==> src/rtl/debounce_scheduler_if.sv <==
// Button-side and processor-side signals of debounce_scheduler.
// DEBOUNCE_STICKY_EN adds the sticky event/ack pair.
interface debounce_scheduler_if #(
  parameter int N_BTN = 4,
  parameter int IDX_W = 2
);
  logic [N_BTN-1:0] btn_raw;
  logic [N_BTN-1:0] btn_stable;
  logic [N_BTN-1:0] btn_press;
  logic [N_BTN-1:0] btn_release;
  logic             busy;
  logic [IDX_W-1:0] active_idx;
  logic [1:0]       fsm_state;
`ifdef DEBOUNCE_STICKY_EN
  logic [N_BTN-1:0] event_ack;
  logic [N_BTN-1:0] btn_event;
`endif

  // Valid/ready style does not apply: btn_raw is sampled every cycle, and each
  // bit of btn_press/btn_release is a one-cycle valid with no back-pressure.
  modport master (
    output btn_raw,
    input  btn_stable, btn_press, btn_release, busy, active_idx, fsm_state
`ifdef DEBOUNCE_STICKY_EN
    , output event_ack
    , input  btn_event
`endif
  );

  modport slave (
    input  btn_raw,
    output btn_stable, btn_press, btn_release, busy, active_idx, fsm_state
`ifdef DEBOUNCE_STICKY_EN
    , input  event_ack
    , output btn_event
`endif
  );
endinterface

==> src/rtl/debounce_scheduler.sv <==
// Debounces N_BTN switches with one shared timer granted round-robin.
// Define DEBOUNCE_STICKY_EN to add sticky btn_event flags cleared by event_ack.
module debounce_scheduler #(
  parameter int N_BTN           = 4,
  parameter int DEBOUNCE_CYCLES = 20000000,
  parameter int CNT_W           = 26,
  parameter int IDX_W           = 2
) (
  input  logic clock,
  input  logic reset,
  debounce_scheduler_if.slave bus
);
  typedef enum logic [1:0] {IDLE = 2'd0, COUNT = 2'd1, COMMIT = 2'd2} state_t;

  localparam logic [CNT_W-1:0] LAST = CNT_W'(DEBOUNCE_CYCLES - 1);

  state_t           state;
  logic [N_BTN-1:0] sync_a;
  logic [N_BTN-1:0] sync_b;
  logic [N_BTN-1:0] stable;
  logic [N_BTN-1:0] press;
  logic [N_BTN-1:0] rel;
  logic [N_BTN-1:0] req;
  logic [CNT_W-1:0] timer;
  logic [IDX_W-1:0] active_idx;
  logic [IDX_W-1:0] rr_ptr;
  logic [IDX_W-1:0] pick_idx;
  logic [IDX_W-1:0] pos;
  logic             target;
  logic             found;
`ifdef DEBOUNCE_STICKY_EN
  logic [N_BTN-1:0] event_q;
`endif

  function automatic logic [IDX_W-1:0] wrap_inc(input logic [IDX_W-1:0] i);
    if (int'(i) >= N_BTN - 1) return '0;
    return i + IDX_W'(1);
  endfunction

  assign req = sync_b ^ stable;

  // Walk from rr_ptr around the ring; the first requester wins the timer.
  always_comb begin
    found    = 1'b0;
    pick_idx = '0;
    pos      = rr_ptr;
    for (int k = 0; k < N_BTN; k++) begin
      if (!found && req[pos]) begin
        found    = 1'b1;
        pick_idx = pos;
      end
      pos = wrap_inc(pos);
    end
  end

  always_ff @(posedge clock or posedge reset) begin
    if (reset) begin
      state      <= IDLE;
      sync_a     <= '0;
      sync_b     <= '0;
      stable     <= '0;
      press      <= '0;
      rel        <= '0;
      timer      <= '0;
      active_idx <= '0;
      rr_ptr     <= '0;
      target     <= 1'b0;
`ifdef DEBOUNCE_STICKY_EN
      event_q    <= '0;
`endif
    end else begin
      sync_a <= bus.btn_raw;
      sync_b <= sync_a;
      press  <= '0;
      rel    <= '0;
`ifdef DEBOUNCE_STICKY_EN
      event_q <= event_q & ~bus.event_ack;
`endif
      case (state)
        IDLE: begin
          if (found) begin
            active_idx <= pick_idx;
            target     <= sync_b[pick_idx];
            timer      <= '0;
            state      <= COUNT;
          end
        end
        COUNT: begin
          // A bounce gives up the timer and moves the pointer past this button.
          if (sync_b[active_idx] != target) begin
            timer  <= '0;
            rr_ptr <= wrap_inc(active_idx);
            state  <= IDLE;
          end else if (timer == LAST) begin
            state <= COMMIT;
          end else begin
            timer <= timer + CNT_W'(1);
          end
        end
        COMMIT: begin
          stable[active_idx] <= target;
          press[active_idx]  <= target;
          rel[active_idx]    <= ~target;
`ifdef DEBOUNCE_STICKY_EN
          // Written after the ack clear above, so a coincident set wins.
          if (target) event_q[active_idx] <= 1'b1;
`endif
          rr_ptr <= wrap_inc(active_idx);
          state  <= IDLE;
        end
        default: state <= IDLE;
      endcase
    end
  end

  assign bus.btn_stable  = stable;
  assign bus.btn_press   = press;
  assign bus.btn_release = rel;
  assign bus.busy        = (state != IDLE);
  assign bus.active_idx  = active_idx;
  assign bus.fsm_state   = state;
`ifdef DEBOUNCE_STICKY_EN
  assign bus.btn_event   = event_q;
`endif
endmodule
==> src/flat_wrapper.sv <==
// flat-port wrapper written by rule: the top's interface ports become plain ports
module debounce_scheduler_flat 
#(
  parameter int N_BTN           = 4,
  parameter int DEBOUNCE_CYCLES = 20000000,
  parameter int CNT_W           = 26,
  parameter int IDX_W           = 2
)
  (clock, reset, bus_btn_raw, bus_btn_stable, bus_btn_press, bus_btn_release, bus_busy, bus_active_idx, bus_fsm_state);
  debounce_scheduler_if #(.N_BTN(N_BTN), .IDX_W(IDX_W)) bus_i ();
  input  logic clock;
  input  logic reset;
  input wire logic [$bits(bus_i.btn_raw)-1:0] bus_btn_raw;
  output wire logic [$bits(bus_i.btn_stable)-1:0] bus_btn_stable;
  output wire logic [$bits(bus_i.btn_press)-1:0] bus_btn_press;
  output wire logic [$bits(bus_i.btn_release)-1:0] bus_btn_release;
  output wire logic [$bits(bus_i.busy)-1:0] bus_busy;
  output wire logic [$bits(bus_i.active_idx)-1:0] bus_active_idx;
  output wire logic [$bits(bus_i.fsm_state)-1:0] bus_fsm_state;
  assign bus_i.btn_raw = bus_btn_raw;
  assign bus_btn_stable = bus_i.btn_stable;
  assign bus_btn_press = bus_i.btn_press;
  assign bus_btn_release = bus_i.btn_release;
  assign bus_busy = bus_i.busy;
  assign bus_active_idx = bus_i.active_idx;
  assign bus_fsm_state = bus_i.fsm_state;
  debounce_scheduler #(.N_BTN(N_BTN), .DEBOUNCE_CYCLES(DEBOUNCE_CYCLES), .CNT_W(CNT_W), .IDX_W(IDX_W)) u_core (.clock(clock), .reset(reset), .bus(bus_i));
endmodule
==> config.mk <==
export PLATFORM = asap7
export DESIGN_NAME = debounce_scheduler_flat
export DESIGN_NICKNAME = d
export VERILOG_FILES = /design/src/rtl/debounce_scheduler_if.sv /design/src/rtl/debounce_scheduler.sv /design/src/flat_wrapper.sv
export SDC_FILE = /design/constraint.sdc
export NUM_CORES = 1
export LEC_CHECK = 0
export BUFFER_PORTS_ARGS = -buffer_cell BUFx2_ASAP7_75t_R
export CAP_MARGIN = 20
export CORE_MARGIN = 1
export CORE_UTILIZATION = 45
export CORNER = WC
export DETAILED_ROUTE_END_ITERATION = 8
export GPL_ROUTABILITY_DRIVEN = 0
export SETUP_SLACK_MARGIN = 10.0
export SYNTH_ARGS = -nofsm -noshare
export SYNTH_HDL_FRONTEND = slang
export SYNTH_SLANG_ARGS = --single-unit
==> constraint.sdc <==
# times in ps, capacitances in fF
create_clock -name clock -period 714 [get_ports clock]
set_input_delay 35.7 -clock clock [delete_from_list [all_inputs] [get_ports clock]]
set_output_delay 35.7 -clock clock [all_outputs]
set_load 10 [all_outputs]
Word-level counts from Yosys, hierarchy flattened --
Cells that the tools add are included.
Storage, ports and cells: bits in registers 53, logic and storage cells 104
Cells by class: add/sub/neg operators 5, $lt $le $gt $ge 11, equal/unequal tests 8, muxes and demuxes 51, bitwise operators 4, reduce and logical (&&, ||, !) cells 15
Operator list (count):
- two-way mux 26 bit | 3
- case mux 26 bit (2 select lines) | 1
- two-way mux 2 bit | 17
- adder 26 x 1 -> 26 bit, second input constant | 1
- equality test 26 x 25 -> 1 bit, second input constant | 1
- < comparator 2 x 3 -> 1 bit, second input constant | 6
- two-way mux 1 bit | 18
- binary-select mux 1 bit (select 2 bit) | 6
- adder 2 x 1 -> 2 bit, second input constant | 4
- AND 4 bit | 2
- >= comparator 2 bit, second input constant | 4
- two-way mux 4 bit | 2
- case mux 2 bit (2 select lines) | 2
- AND reduction 2 bit | 3
- nonzero test 2 bit | 3
- bitwise mux 4 bit | 1
- logical AND 1 bit | 4
- != test 2 x 1 -> 1 bit, second input constant | 2
- bitwise XOR 4 bit | 1
- zero test 1 bit | 3
- != test 3 x 1 -> 1 bit, second input constant | 1
- != test 3 x 2 -> 1 bit, second input constant | 1
- AND reduction 3 bit | 1
- demux 1 bit (select 2 bit) | 1
- 6 further kinds | 6

Logic depth before layout (Yosys ltp) --
Gate-level depths: netlist of the first run.
depth in word-level cells 15, gate-level depth with buffers 11, gate-level depth less buffers 7

Least setup slack after synthesis of the first run --
Ideal clock, no wire load.
path kind flip-flop to flip-flop, start register u_core.state[0] (netlist: u_core.bus.fsm_state[0]), end register u_core.timer[20], arrival time 528.6 ps, required time 681.0 ps, path slack 152.5 ps, cell stages (with the launch flop) 10, period minus slack after synthesis 561.5 ps, cell sequence DFFASRHQNx1 BUFx2 INVx1 OR5x1 INVx1 OR5x1 OR3x1 OAI21x1 OA211x2 BUFx3
Between the ends: longest elaborated chain between the ends 3, elaborated cells between the ends (all ways) 7, those cells by class eq/ne: 3; mux: 1; reduce/logical: 3
Ends and longest elaborated chain:
- start, declared | RTL line debounce_scheduler.sv:17 | state_t state;
- start signal, assigned | RTL line debounce_scheduler.sv:58 | state <= IDLE;
- start signal, assigned | RTL line debounce_scheduler.sv:85 | state <= COUNT;
- start signal, assigned | RTL line debounce_scheduler.sv:93 | state <= IDLE;
- equality test 2 x 1 -> 1 bit / zero test 2 bit (equally long branches) | RTL line debounce_scheduler.sv:79 | case (state)
- != test 3 x 2 -> 1 bit (no line), or another cell as far along
- AND reduction 3 bit (no line)
- end signal, assigned | RTL line debounce_scheduler.sv:97 | timer <= timer + CNT_W'(1);
- end, declared | RTL line debounce_scheduler.sv:24 | logic [CNT_W-1:0] timer;
Several ways; a longest one is shown, not always the timed one. A chain may end at the register's enable or synchronous reset.

Final worst setup path of the first run --
start register u_core.timer[9], end register u_core.timer[19]
Between the ends: longest elaborated chain between the ends 4, elaborated cells between the ends (all ways) 7, those cells by class add/sub: 1; eq/ne: 2; mux: 3; reduce/logical: 1
Ends and longest elaborated chain:
- adder 26 x 1 -> 26 bit | RTL line debounce_scheduler.sv:97
- two-way mux 26 bit | RTL line debounce_scheduler.sv:94 | end else if (timer == LAST) begin
- two-way mux 26 bit | RTL line debounce_scheduler.sv:90 | if (sync_b[active_idx] != target) begin
- case mux 26 bit (2 select lines) | RTL line debounce_scheduler.sv:79
Several ways; a longest one is shown, not always the timed one. The select of a mux whose other input is x is not followed.

==> results of run 1 <==
==> power by group through the flow <==
stage	registers, uW	logic, uW	clock network (uW)
4_1_cts	65.9	70.5	32.6
3_3_place_gp	67.4	69.7	0
6_report	66.1	70.3	31.7
3_5_place_dp	67.4	69.3	0
5_1_grt	66.9	74.1	34.7
2_1_floorplan	58.2	72.6	0
==> layout by cell type, fill, tap and decap left out, drive strengths merged <==
master	count
AND4	6
XOR2	10
AOI21	6
INV	31
BUF	42
OAI21	16
AND2	12
OR4	9
NAND2	16
OR2	7
NOR3	1
AND5	3
NOR2	13
OR5	6
OR3	20
AO21	3
AOI211	1
XNOR2	6
OA21	8
TIEHI	53
AOI221	1
OA211	10
DFFASRHQN	53
NAND3	2
AND3	9
==> critical path, delay by kind of cell, from the launching register on <==
kind / cells / cell delay (ps)
flops: 1 / 135
simple gates: 6 / 371
xor+xnor: 1 / 56
==> repair_timing <==
action,CTS,global route
hold buffers,12,0
endpoints found under the hold margin,4,0
setup buffers,0,0
==> synthesized netlist by cell type (all sizes together), types with 2 or more instances <==
| cell type | count | share of area |
|---|---|---|
| OAI21 | 16 | 0.046 |
| OR5 | 6 | 0.017 |
| DFFASRHQN | 53 | 0.49 |
| INV | 30 | 0.033 |
| BUF | 20 | 0.042 |
| AND5 | 3 | 0.0086 |
| OR2 | 7 | 0.015 |
| OR4 | 9 | 0.023 |
| AND4 | 6 | 0.015 |
| OA21 | 8 | 0.020 |
| OA211 | 10 | 0.029 |
| XNOR2 | 6 | 0.024 |
| NAND3 | 2 | 0.0079 |
| AND3 | 9 | 0.019 |
| AO21 | 3 | 0.0064 |
| AOI21 | 6 | 0.017 |
| NOR2 | 13 | 0.028 |
| AND2 | 12 | 0.027 |
| NAND2 | 16 | 0.034 |
| OR3 | 20 | 0.043 |
| XOR2 | 10 | 0.039 |
==> through the flow <==
step | total power, uW | std cells | setup slack [ps] | area, um^2 | hold WS [ps]
after CTS | 169 | 412 | 125 | 46.6 | 3.49
after global placement | 137 | 392 | 138 | 45.0 | 42.4
after global routing | 176 | 412 | 109 | 46.6 | 3.25
after floorplan | 131 | 321 | 152 | 43.1 | 16.8
after detailed placement | 137 | 392 | 139 | 45.0 | 42.6
final | 168 | 412 | 126 | 46.6 | 3.39
==> state kept, by name, summed over array words and instances, names as in the netlist <==
register	flops
u_core.bus.fsm_state	2
u_core.sync_b	4
u_core.bus.active_idx	2
u_core.rr_ptr	2
u_core.target	1
u_core.bus.btn_press	4
u_core.sync_a	4
u_core.bus.btn_release	4
u_core.timer	26
u_core.bus.btn_stable	4
==> per-layer routing <==
layer / global-route usage / vias to the layer above
M1: - / 997
M2: 0.161 / 1472
M3: 0.121 / 120
M4: 0.0185 / 13
M5: 0.0133 / 0
M6: 0 / 0
M7: 0 / -
==> logic make-up (layout without fill, tap and decap cells) <==
group,after synthesis,after routing,share of synthesized area
other,1,53,0.00107
AO/OA/AOI/OAI,45,45,0.127
XOR/XNOR,16,16,0.0629
flip-flops,53,53,0.492
AND/OR/NAND/NOR,104,104,0.242
buffers and inverters,50,73,0.0750
==> worst paths after layout <==
path | from | end | slack [ps] | cells past startpoint
worst min register to register | u_core.sync_a[1] | u_core.sync_b[1] | 65 | 1
min in group clock | bus_btn_raw[1] | u_core.sync_a[1] | 14 | 4
worst max register to register | u_core.timer[9] | u_core.timer[19] | 126 | 7
worst max-delay path | u_core.timer[9] | u_core.timer[19] | 126 | 7
worst min-delay path | reset | u_core.timer[2] | 3 | 2
max in group asynchronous | reset | u_core.timer[20] | 540 | 3
==> area by class of cell <==
| type | count | share of cell area |
|---|---|---|
| clock inverters | 1 | 0.00156 |
| inverters | 30 | 0.0291 |
| well taps | 68 | 0.0426 |
| flip-flops and latches | 53 | 0.431 |
| multi-input cells | 165 | 0.378 |
| tie cells | 53 | 0.0497 |
| repair buffers | 35 | 0.0548 |
| clock buffers | 7 | 0.0131 |
==> out/results.tsv, run 1 <==
stage	metric	value	unit
status	outcome	completed	
timing	worst slew pin tran	255	ps
route	Via density	6.32	
worst_setup_path	CP startpoint kind	flop	
global_route	largest net degree at the start of global routing	39	
power_and_ir_drop	leak pwr	0.444	uW
worst_setup_path	Slowest-stage cell, CP	DFFASRHQNx1	
cts	post-CTS resize count	0	
cts	clk sink count	53	
route	Top Metal Used	M5	
floorplanning	die span in y	11.5	um
timing	fin crit share	0.824	
final_layout	nets@finish	349	
worst_setup_path	crit path kind	flop to flop	
job	Max Cap Viol	0	
worst_setup_path	CP max FO	6	
floorplanning	core area	86.8	um^2
worst_setup_path	CP peak stage delay	135	ps
logic_synthesis	Synth async-reset ratio	1.00	
timing	post-layout minimum cycle time	588	ps
logic_synthesis	Yosys warning total	1	
logic_synthesis	Synth Flop Type	DFFASRHQNx1	
final_layout	Multi-input gate area	17.6	um^2
route	Initial DRT Pass Iterations	3	
global_route	vias in the first global route	2305	
final_layout	Seq. cell area	20.1	um^2
timing	Max Freq	1700	MHz
timing	setup TNS	0	ps
power_and_ir_drop	Clk pwr share	0.189	
final_layout	Fillers	476	
global_route	total grt overflow	0	
route	Iteration-0 DRC Markers	99	
timing	relative slew slack	0.204	
global_route	first-pass GRT wire length	1130	um
final_layout	area growth from synthesis to layout	14.2	%
final_layout	share of cells above drive strength 1	0.285	
cts	CTS tree	done	
logic_synthesis	cell count after synthesis	269	
final_layout	ant diodes	0	
power_and_ir_drop	power share of the sequential group	0.393	
final_layout	Finished Core Util	0.537	
route	DR vias	2602	
timing	final clock skew	11.6	ps
floorplanning	IO Pins	23	
route	M4 WL	44	um
floorplanning	die area	133	um^2
timing	RSZ-0062 raised after global routing	false	
worst_setup_path	Worst Path Required	775	ps
worst_setup_path	Arr. time, crit path	649	ps
timing	setup violators final	0	
logic_synthesis	FF+latch count, synth	53	
route	Residual DRC	0	
worst_setup_path	worst path cell trace	OR4x1, OR2x2, OR3x1, OR5x1, OR3x1, XOR2x2, AND2x2	
cts	CTS H-tree depth	2	
route	Post-DRT Antenna Nets	0	
logic_synthesis	Yosys cell types	29	
route	wire length per cell	1.64	um
route	final wirelength	675	um
logic_synthesis	register area share after synthesis	0.492	
power_and_ir_drop	Sw Pwr	76.9	uW
worst_setup_path	cell mode on critical path	OR3x1	
power_and_ir_drop	Sw Share	0.458	
place	Detail Placement HPWL	493	um
logic_synthesis	Mapped Avg Cell Area	0.152	um^2
cts	Max Root-Sink Buffers	2	
cts	clock buffer count from CTS	5	
place	I/O Buffers	22	
floorplanning	row cnt	34	
cts	Worst-Skew Late Latency	88	ps
logic_synthesis	Post-Syn Area	40.8	um^2
worst_setup_path	Crit. End Element	flop	
power_and_ir_drop	worst vdd ir	0.00106	V
route	M2 WL	290	um
floorplanning	initial core utilization	0.470	
power_and_ir_drop	Comb pwr share	0.418	
cts	CTS clk-pin slew, worst paths	69	ps
global_route	total global-route track usage	0.0639	
timing	fin. max-slew vios	0	
cts	clk root buf	BUFx2	
power_and_ir_drop	internal power	90.7	uW
hold_path	Hold Crit Class	input port to asynchronous set/reset pin	
route	M3 WL	330	um
floorplanning	Die W	11.5	um
power_and_ir_drop	Pwr Density	3610	nW/um^2
timing	Final Hold Vio Count	0	
Note: power is estimated with default switching activity, not from simulation.
==> inputs of run 2 (changes only) <==
--- a/config.mk
+++ b/config.mk
@@ -5,6 +5,7 @@
 export SDC_FILE = /design/constraint.sdc
 export NUM_CORES = 1
 export LEC_CHECK = 0
+export ABC_AREA = 1
 export BUFFER_PORTS_ARGS = -buffer_cell BUFx2_ASAP7_75t_R
 export CAP_MARGIN = 20
 export CORE_MARGIN = 1
==> constraint.sdc (replaced) <==
# times in ps, capacitances in fF
create_clock -name clock -period 580 [get_ports clock]
set_input_delay 29 -clock clock [delete_from_list [all_inputs] [get_ports clock]]
set_output_delay 29 -clock clock [all_outputs]
set_load 10 [all_outputs]
==> run 2 against run 1 <==
Compared with the run above:
- design area up 29%
- clock power up 41%
- maximum frequency up 8.1%
- power up 77%
- critical path depth up 3
- sequential power up 13%
- worst setup slack worse by 90 ps
==> out/results.tsv, run 2 <==
stage	metric	value	unit	change
global_route	vias in the first global route	3269		+42%
logic_synthesis	Post-Syn Area	51.7	um^2	+27%
worst_setup_path	CP bufs+invs	3		+3
worst_setup_path	Slowest-stage cell, CP	DFFASRHQNx1		
route	M2 WL	348	um	+20%
global_route	largest net degree at the start of global routing	34		-13%
final_layout	Post-Layout Cell Count	564		+37%
timing	Final Hold Vio Count	0		unchanged
power_and_ir_drop	total power	298	uW	+77%
final_layout	Top reg by flops	u_core.timer		
place	placed cells	543		+39%
route	M4 WL	39	um	-11%
final_layout	ant diodes	0		unchanged
timing	setup violators final	0		unchanged
job	Max Cap Viol	0		unchanged
global_route	first-pass GRT wire length	1550	um	+37%
route	Initial DRT Pass Iterations	3		unchanged
floorplanning	initial core utilization	0.461		-0.00927
logic_synthesis	Yosys warning total	1		unchanged
timing	worst slew pin tran	225	ps	-29.6 ps
floorplanning	die area	162	um^2	+22%
power_and_ir_drop	Pwr Density	4980	nW/um^2	+38%
timing	relative slew slack	0.296		+0.0925
logic_synthesis	Synth Flop Type	DFFASRHQNx1		
worst_setup_path	worst path cell trace	BUFx2, OAI21x1, AOI22x1, AND2x2, AO21x1, INVx1, NAND2x2, BUFx6f, NAND2x1, OAI21x1		
floorplanning	core area	112	um^2	+29%
final_layout	Largest register FFs	26		unchanged
logic_synthesis	most instantiated cells after synthesis	INVx1, DFFASRHQNx1, NOR2x1, OAI21x1, NAND2x1		
cts	CTS tree	done		
logic_synthesis	Mapped Avg Cell Area	0.135	um^2	-11%
final_layout	fin area	59.9	um^2	+29%
timing	RSZ-0062 raised after global routing	false		
cts	post-CTS resize count	0		unchanged
place	DP Area	57.9	um^2	+29%
worst_setup_path	R2R Path End	u_core.timer[15]		
worst_setup_path	CP peak stage delay	102	ps	-33 ps
cts	clock buffer count from CTS	5		unchanged
cts	clk root buf	BUFx4		
route	Residual DRC	0		unchanged
route	DR vias	3451		+33%
timing	post-layout minimum cycle time	544	ps	-43.9 ps
global_route	total global-route track usage	0.0726		+0.00867
timing	fin. max-slew vios	0		unchanged
worst_setup_path	reg-to-reg startpoint	u_core.rr_ptr[0]		
floorplanning	die span in y	12.7	um	+10%
worst_setup_path	beginning of the critical path	u_core.rr_ptr[0]		
worst_setup_path	CP delay by family, top	buffers and inverters		
worst_setup_path	Reg2Reg Depth	10		+3
logic_synthesis	register area share after synthesis	0.389		-0.103
timing	Max Freq	1840	MHz	+8.1%
status	outcome	completed		
worst_setup_path	cell mode on critical path	OAI21x1		
logic_synthesis	Synth async-reset ratio	1.00		unchanged
final_layout	commonest non-fill, non-tap cells in the layout	INVx1, NOR2x1, DFFASRHQNx1, TIEHIx1, BUFx2		
place	I/O Buffers	22		unchanged
timing	setup TNS	0	ps	unchanged
route	M3 WL	506	um	+53%
logic_synthesis	FF+latch count, synth	53		unchanged
worst_setup_path	CP max FO	10		+4
timing	fin crit share	0.938		+0.115
cts	CTS H-tree depth	2		unchanged
power_and_ir_drop	leak pwr	0.597	uW	+34%
final_layout	Fillers	651		+37%
route	Via density	6.12		-3.1%
cts	clk sink count	53		unchanged
cts	setup bufs post-CTS	0		unchanged
cts	Max Root-Sink Buffers	2		unchanged
floorplanning	IO Pins	23		unchanged
timing	final clock skew	9.27	ps	-2.31 ps
final_layout	commonest non-fill, non-tap cell in the layout	INVx1		
worst_setup_path	Worst Path Required	638	ps	-137 ps
logic_synthesis	Synth area leader	DFFASRHQNx1		
route	Post-DRT Antenna Nets	0		unchanged
final_layout	nets@finish	491		+41%
place	Detail Placement HPWL	735	um	+49%
logic_synthesis	cell with the most instances after synthesis	INVx1		
global_route	total grt overflow	0		unchanged
power_and_ir_drop	worst vdd ir	0.00317	V	+200%
final_layout	share of cells above drive strength 1	0.214		-0.0709
logic_synthesis	Yosys cell types	31		+6.9%
final_layout	area growth from synthesis to layout	15.9	%	
floorplanning	Die W	12.7	um	+10%
hold_path	Hold Crit Class	input port to asynchronous set/reset pin		
logic_synthesis	Yosys top cell area share	0.389		-0.103
cts	Worst-Skew Late Latency	89	ps	+2 ps
cts	CTS clk-pin slew, worst paths	51	ps	-18 ps
worst_setup_path	flop2flop setup slack	36	ps	-90 ps
floorplanning	row cnt	39		+15%
route	wire length per cell	1.62	um	-1.1%
cts	# hold bufs at CTS	13		+1
worst_setup_path	Crit. End Element	flop		
logic_synthesis	Area contributors post-synth	DFFASRHQNx1, OAI21x1, NOR2x1, NAND2x1, INVx1		
route	Iteration-0 DRC Markers	73		-26%
worst_setup_path	CP startpoint kind	flop		
worst_setup_path	Arr. time, crit path	602	ps	-47 ps
route	final wirelength	914	um	+35%
timing	Hold Worst Slack	12.8	ps	+9.44 ps
worst_setup_path	crit path kind	flop to flop		
logic_synthesis	cell count after synthesis	383		+42%
==> run 2: kinds of logic after synthesis <==
kind of cell,Yosys count,share of synthesized area
xor+xnor,15,0.0466
simple gates,150,0.275
compound gates,93,0.207
other cells,1,0.000847
flops,53,0.389
buf+inv,71,0.0824
==> run 2: worst reg2reg max path, stage by stage (launching register included) <==
cell	delay, ps
DFFASRHQNx1	102
BUFx2	72
OAI21x1	54
AOI22x1	41
AND2x2	45
AO21x1	30
INVx1	22
NAND2x2	60
BUFx6f	54
NAND2x1	22
OAI21x1	14
==> run 2: report_power, final <==
| group | switching [uW] | internal [uW] | leakage, uW |
|---|---|---|---|
| Combinational | 121 | 56.7 | 0.479 |
| Sequential | 10.2 | 64.6 | 0.105 |
| Clock | 29.7 | 15.1 | 0.0133 |
==> run 2: worst max-delay path by stage <==
stage,to,slack (ps),cells past startpoint
final,u_core.timer[15],36,10
after detailed placement,u_core.timer[15],42,9
after global routing,u_core.timer[15],16,9
after floorplan,u_core.timer[1],16,10
after global placement,u_core.timer[19],48,9
after CTS,u_core.timer[15],38,9
==> run 2: layout make-up <==
cell class / count / area (um^2) / area share
tie: 53 / 2.32 / 0.0387
inverter: 63 / 3.03 / 0.0506
clock buffer: 5 / 0.510 / 0.00852
multi-input combinational: 258 / 27.3 / 0.455
timing repair buffer: 51 / 3.88 / 0.0648
tap: 78 / 2.27 / 0.0380
clock inverter: 3 / 0.510 / 0.00852
sequential: 53 / 20.1 / 0.336
==> run 2: layer usage <==
layer | vias up | part of all wire | global-route usage
M4 | 17 | 0.043 | 0.0154
M3 | 98 | 0.55 | 0.164
M1 | 1385 | - | -
M6 | 0 | 0 | 0
M2 | 1951 | 0.38 | 0.154
M5 | 0 | 0.021 | 0.0179
M7 | - | 0 | 0
==> run 2: through the flow <==
| stage | util | setup slack, ps |
|---|---|---|
| global placement | 0.517 | 48.1 |
| finish | 0.535 | 35.9 |
| floorplan | - | 15.5 |
| CTS | 0.535 | 37.9 |
| global route | 0.535 | 16.1 |
| detailed placement | 0.517 | 42.0 |
==> inputs of run 3 (changes only) <==
==> constraint.sdc (replaced) <==
# times in ps, capacitances in fF
create_clock -name clock -period 670 [get_ports clock]
set_input_delay 33.5 -clock clock [delete_from_list [all_inputs] [get_ports clock]]
set_output_delay 33.5 -clock clock [all_outputs]
set_load 10 [all_outputs]
==> run 3 against run 2 <==
Compared with the run above:
- clock power fell by 12%
- design area fell by 1.9%
- largest power group unchanged
- worst hold slack got worse by 4.2 ps
- routed wire length fell by 1.2%
- sequential share of layout area rose by 0.66 points
- critical endpoint is now u_core.timer[8]
- register-to-register slack improved by 33 ps
- flip-flop and latch count did not move
- clock skew fell by 0.94 ps
- highest routed layer unchanged
- power fell by 15%
==> out/results.tsv, run 3 (synthesis gave the netlist of run 2 again) <==
stage	metric	value	unit	change
floorplanning	Die W	12.7	um	unchanged
timing	setup TNS	0	ps	unchanged
floorplanning	row cnt	39		unchanged
final_layout	ant diodes	0		unchanged
final_layout	share of cells above drive strength 1	0.196		-0.0182
worst_setup_path	Worst Path Required	731	ps	+93 ps
floorplanning	die span in y	12.7	um	unchanged
worst_setup_path	Critical Path Stages	9		-1
power_and_ir_drop	leak pwr	0.574	uW	-3.8%
worst_setup_path	Arr. time, crit path	662	ps	+60 ps
cts	CTS H-tree depth	2		unchanged
place	pre-CTS setup slack	70.0	ps	+28.1 ps
cts	Worst-Skew Late Latency	88	ps	about the same
timing	final clock skew	8.33	ps	-0.940 ps
global_route	vias in the first global route	3301		+0.98%
place	Detail Placement HPWL	707	um	-3.9%
worst_setup_path	beginning of the critical path	u_core.timer[0]		
global_route	first-pass GRT wire length	1510	um	-2.5%
final_layout	commonest non-fill, non-tap cell in the layout	INVx1		
worst_setup_path	crit path kind	flop to flop		
worst_setup_path	CP bufs+invs	1		-2
route	Residual DRC	0		unchanged
worst_setup_path	Crit. End Element	flop		
global_route	total global-route track usage	0.0711		-0.00151
worst_setup_path	CP peak stage delay	128	ps	+26 ps
route	final wirelength	903	um	-1.2%
route	Post-DRT Antenna Nets	0		unchanged
worst_setup_path	CP delay by family, top	simple AND/OR/NAND/NOR gates		
global_route	largest net degree at the start of global routing	28		-18%
final_layout	nets@finish	480		-2.2%
cts	Max Root-Sink Buffers	2		unchanged
cts	post-CTS resize count	0		unchanged
timing	post-layout minimum cycle time	601	ps	+56.6 ps
timing	worst slew pin tran	184	ps	-41.4 ps
route	Iteration-0 DRC Markers	39		-47%
final_layout	area growth from synthesis to layout	13.7	%	
cts	# hold bufs at CTS	13		unchanged
final_layout	Largest register FFs	26		unchanged
worst_setup_path	Slowest-stage cell, CP	DFFASRHQNx1		
worst_setup_path	CP startpoint kind	flop		
worst_setup_path	flop2flop setup slack	69	ps	+33 ps
worst_setup_path	CP max FO	14		+4
cts	CTS clk-pin slew, worst paths	50	ps	about the same
floorplanning	IO Pins	23		unchanged
route	DR vias	3393		-1.7%
route	wire length per cell	1.63	um	+0.76%
cts	clk root buf	BUFx4		
cts	clock buffer count from CTS	5		unchanged
timing	relative slew slack	0.426		+0.129
status	outcome	completed		
power_and_ir_drop	worst vdd ir	0.00314	V	-0.89%
place	I/O Buffers	22		unchanged
worst_setup_path	crit path to	u_core.timer[8]		
hold_path	Hold Crit Class	input port to asynchronous set/reset pin		
timing	PnR worst setup slack	69.3	ps	+33.4 ps
timing	fin crit share	0.897		-0.0415
floorplanning	initial core utilization	0.461		unchanged
worst_setup_path	R2R Path End	u_core.timer[8]		
worst_setup_path	Reg2Reg Depth	9		-1
timing	RSZ-0062 raised after global routing	false		
final_layout	commonest non-fill, non-tap cells in the layout	INVx1, NOR2x1, DFFASRHQNx1, TIEHIx1, OAI21x1		
global_route	total grt overflow	0		unchanged
worst_setup_path	reg-to-reg startpoint	u_core.timer[0]		
cts	CTS tree	done		
worst_setup_path	worst path cell trace	NOR2x1, AND3x1, AND4x2, AND3x1, NAND2x2, NAND2x2, BUFx3, NAND2x1, OAI21x1		
final_layout	Top reg by flops	u_core.timer		
route	Via density	6.14		+0.28%
cts	clk sink count	53		unchanged
job	Max Cap Viol	0		unchanged
floorplanning	die area	162	um^2	unchanged
floorplanning	core area	112	um^2	unchanged
route	Initial DRT Pass Iterations	4		+1
power_and_ir_drop	Pwr Density	4320	nW/um^2	-13%
timing	Final Hold Vio Count	0		unchanged
timing	fin. max-slew vios	0		unchanged
timing	setup violators final	0		unchanged
final_layout	Fillers	641		-1.5%
timing	Max Freq	1660	MHz	-9.4%
cts	setup bufs post-CTS	0		unchanged
## run 3: changes by cell type in the layout (fill, tap and decap cells not counted), sizes merged
cell	delta
BUF	-11
CKINVDC	-1
INV	+1
## run 3: routing by layer
| layer | track usage | routed length, um | vias up |
|---|---|---|---|
| M2 | 0.151 | 347 | 1925 |
| M6 | 0 | 0 | 0 |
| M5 | 0.0151 | 16 | 0 |
| M4 | 0.0156 | 38 | 17 |
| M7 | 0 | 0 | - |
| M3 | 0.162 | 500 | 88 |
| M1 | - | - | 1363 |
## run 3: layout make-up
cell class	instances	area, um^2	share of cell area
Multi-Input combinational cell	258	27.3	0.464
Sequential cell	53	20.1	0.342
Inverter	63	3.02	0.0514
Timing Repair Buffer	40	2.93	0.0499
Tie cell	53	2.32	0.0395
Tap cell	78	2.27	0.0387
Clock buffer	5	0.510	0.00869
Clock inverter	3	0.321	0.00546
## run 3: worst min-delay path by stage
stage,cells after the start,to,slack (ps),start
after detailed placement,1,u_core.sync_a[2],41,bus_btn_raw[2]
final,3,u_core.timer[17],9,reset
after global placement,1,u_core.sync_a[2],40,bus_btn_raw[2]
after CTS,3,u_core.timer[17],9,reset
after global routing,3,u_core.timer[17],10,reset
after floorplan,0,u_core.sync_a[0],15,bus_btn_raw[0]
## run 3: power breakdown
part | leakage, uW | internal, uW | switching, uW
clock | 0.0139 | 13.2 | 26.2
combinational | 0.456 | 46.5 | 102
sequential | 0.105 | 55.9 | 9.67
total | 0.574 | 116 | 138
## run 3: worst min-delay path: stages
cell and delay [ps]:
BUFx2 23, BUFx2 27, INVx2 71
## run 3: metrics by stage
stage / hold slack [ps] / area [um^2] / instances / power (uW) / util
floorplan: 14.6 / 53.9 / 435 / 204 / -
global placement: 40.2 / 56.9 / 532 / 215 / 0.508
detailed placement: 40.5 / 56.9 / 532 / 216 / 0.508
CTS: 8.57 / 58.7 / 553 / 256 / 0.524
global route: 10.3 / 58.7 / 553 / 266 / 0.524
finish: 8.61 / 58.7 / 553 / 254 / 0.524
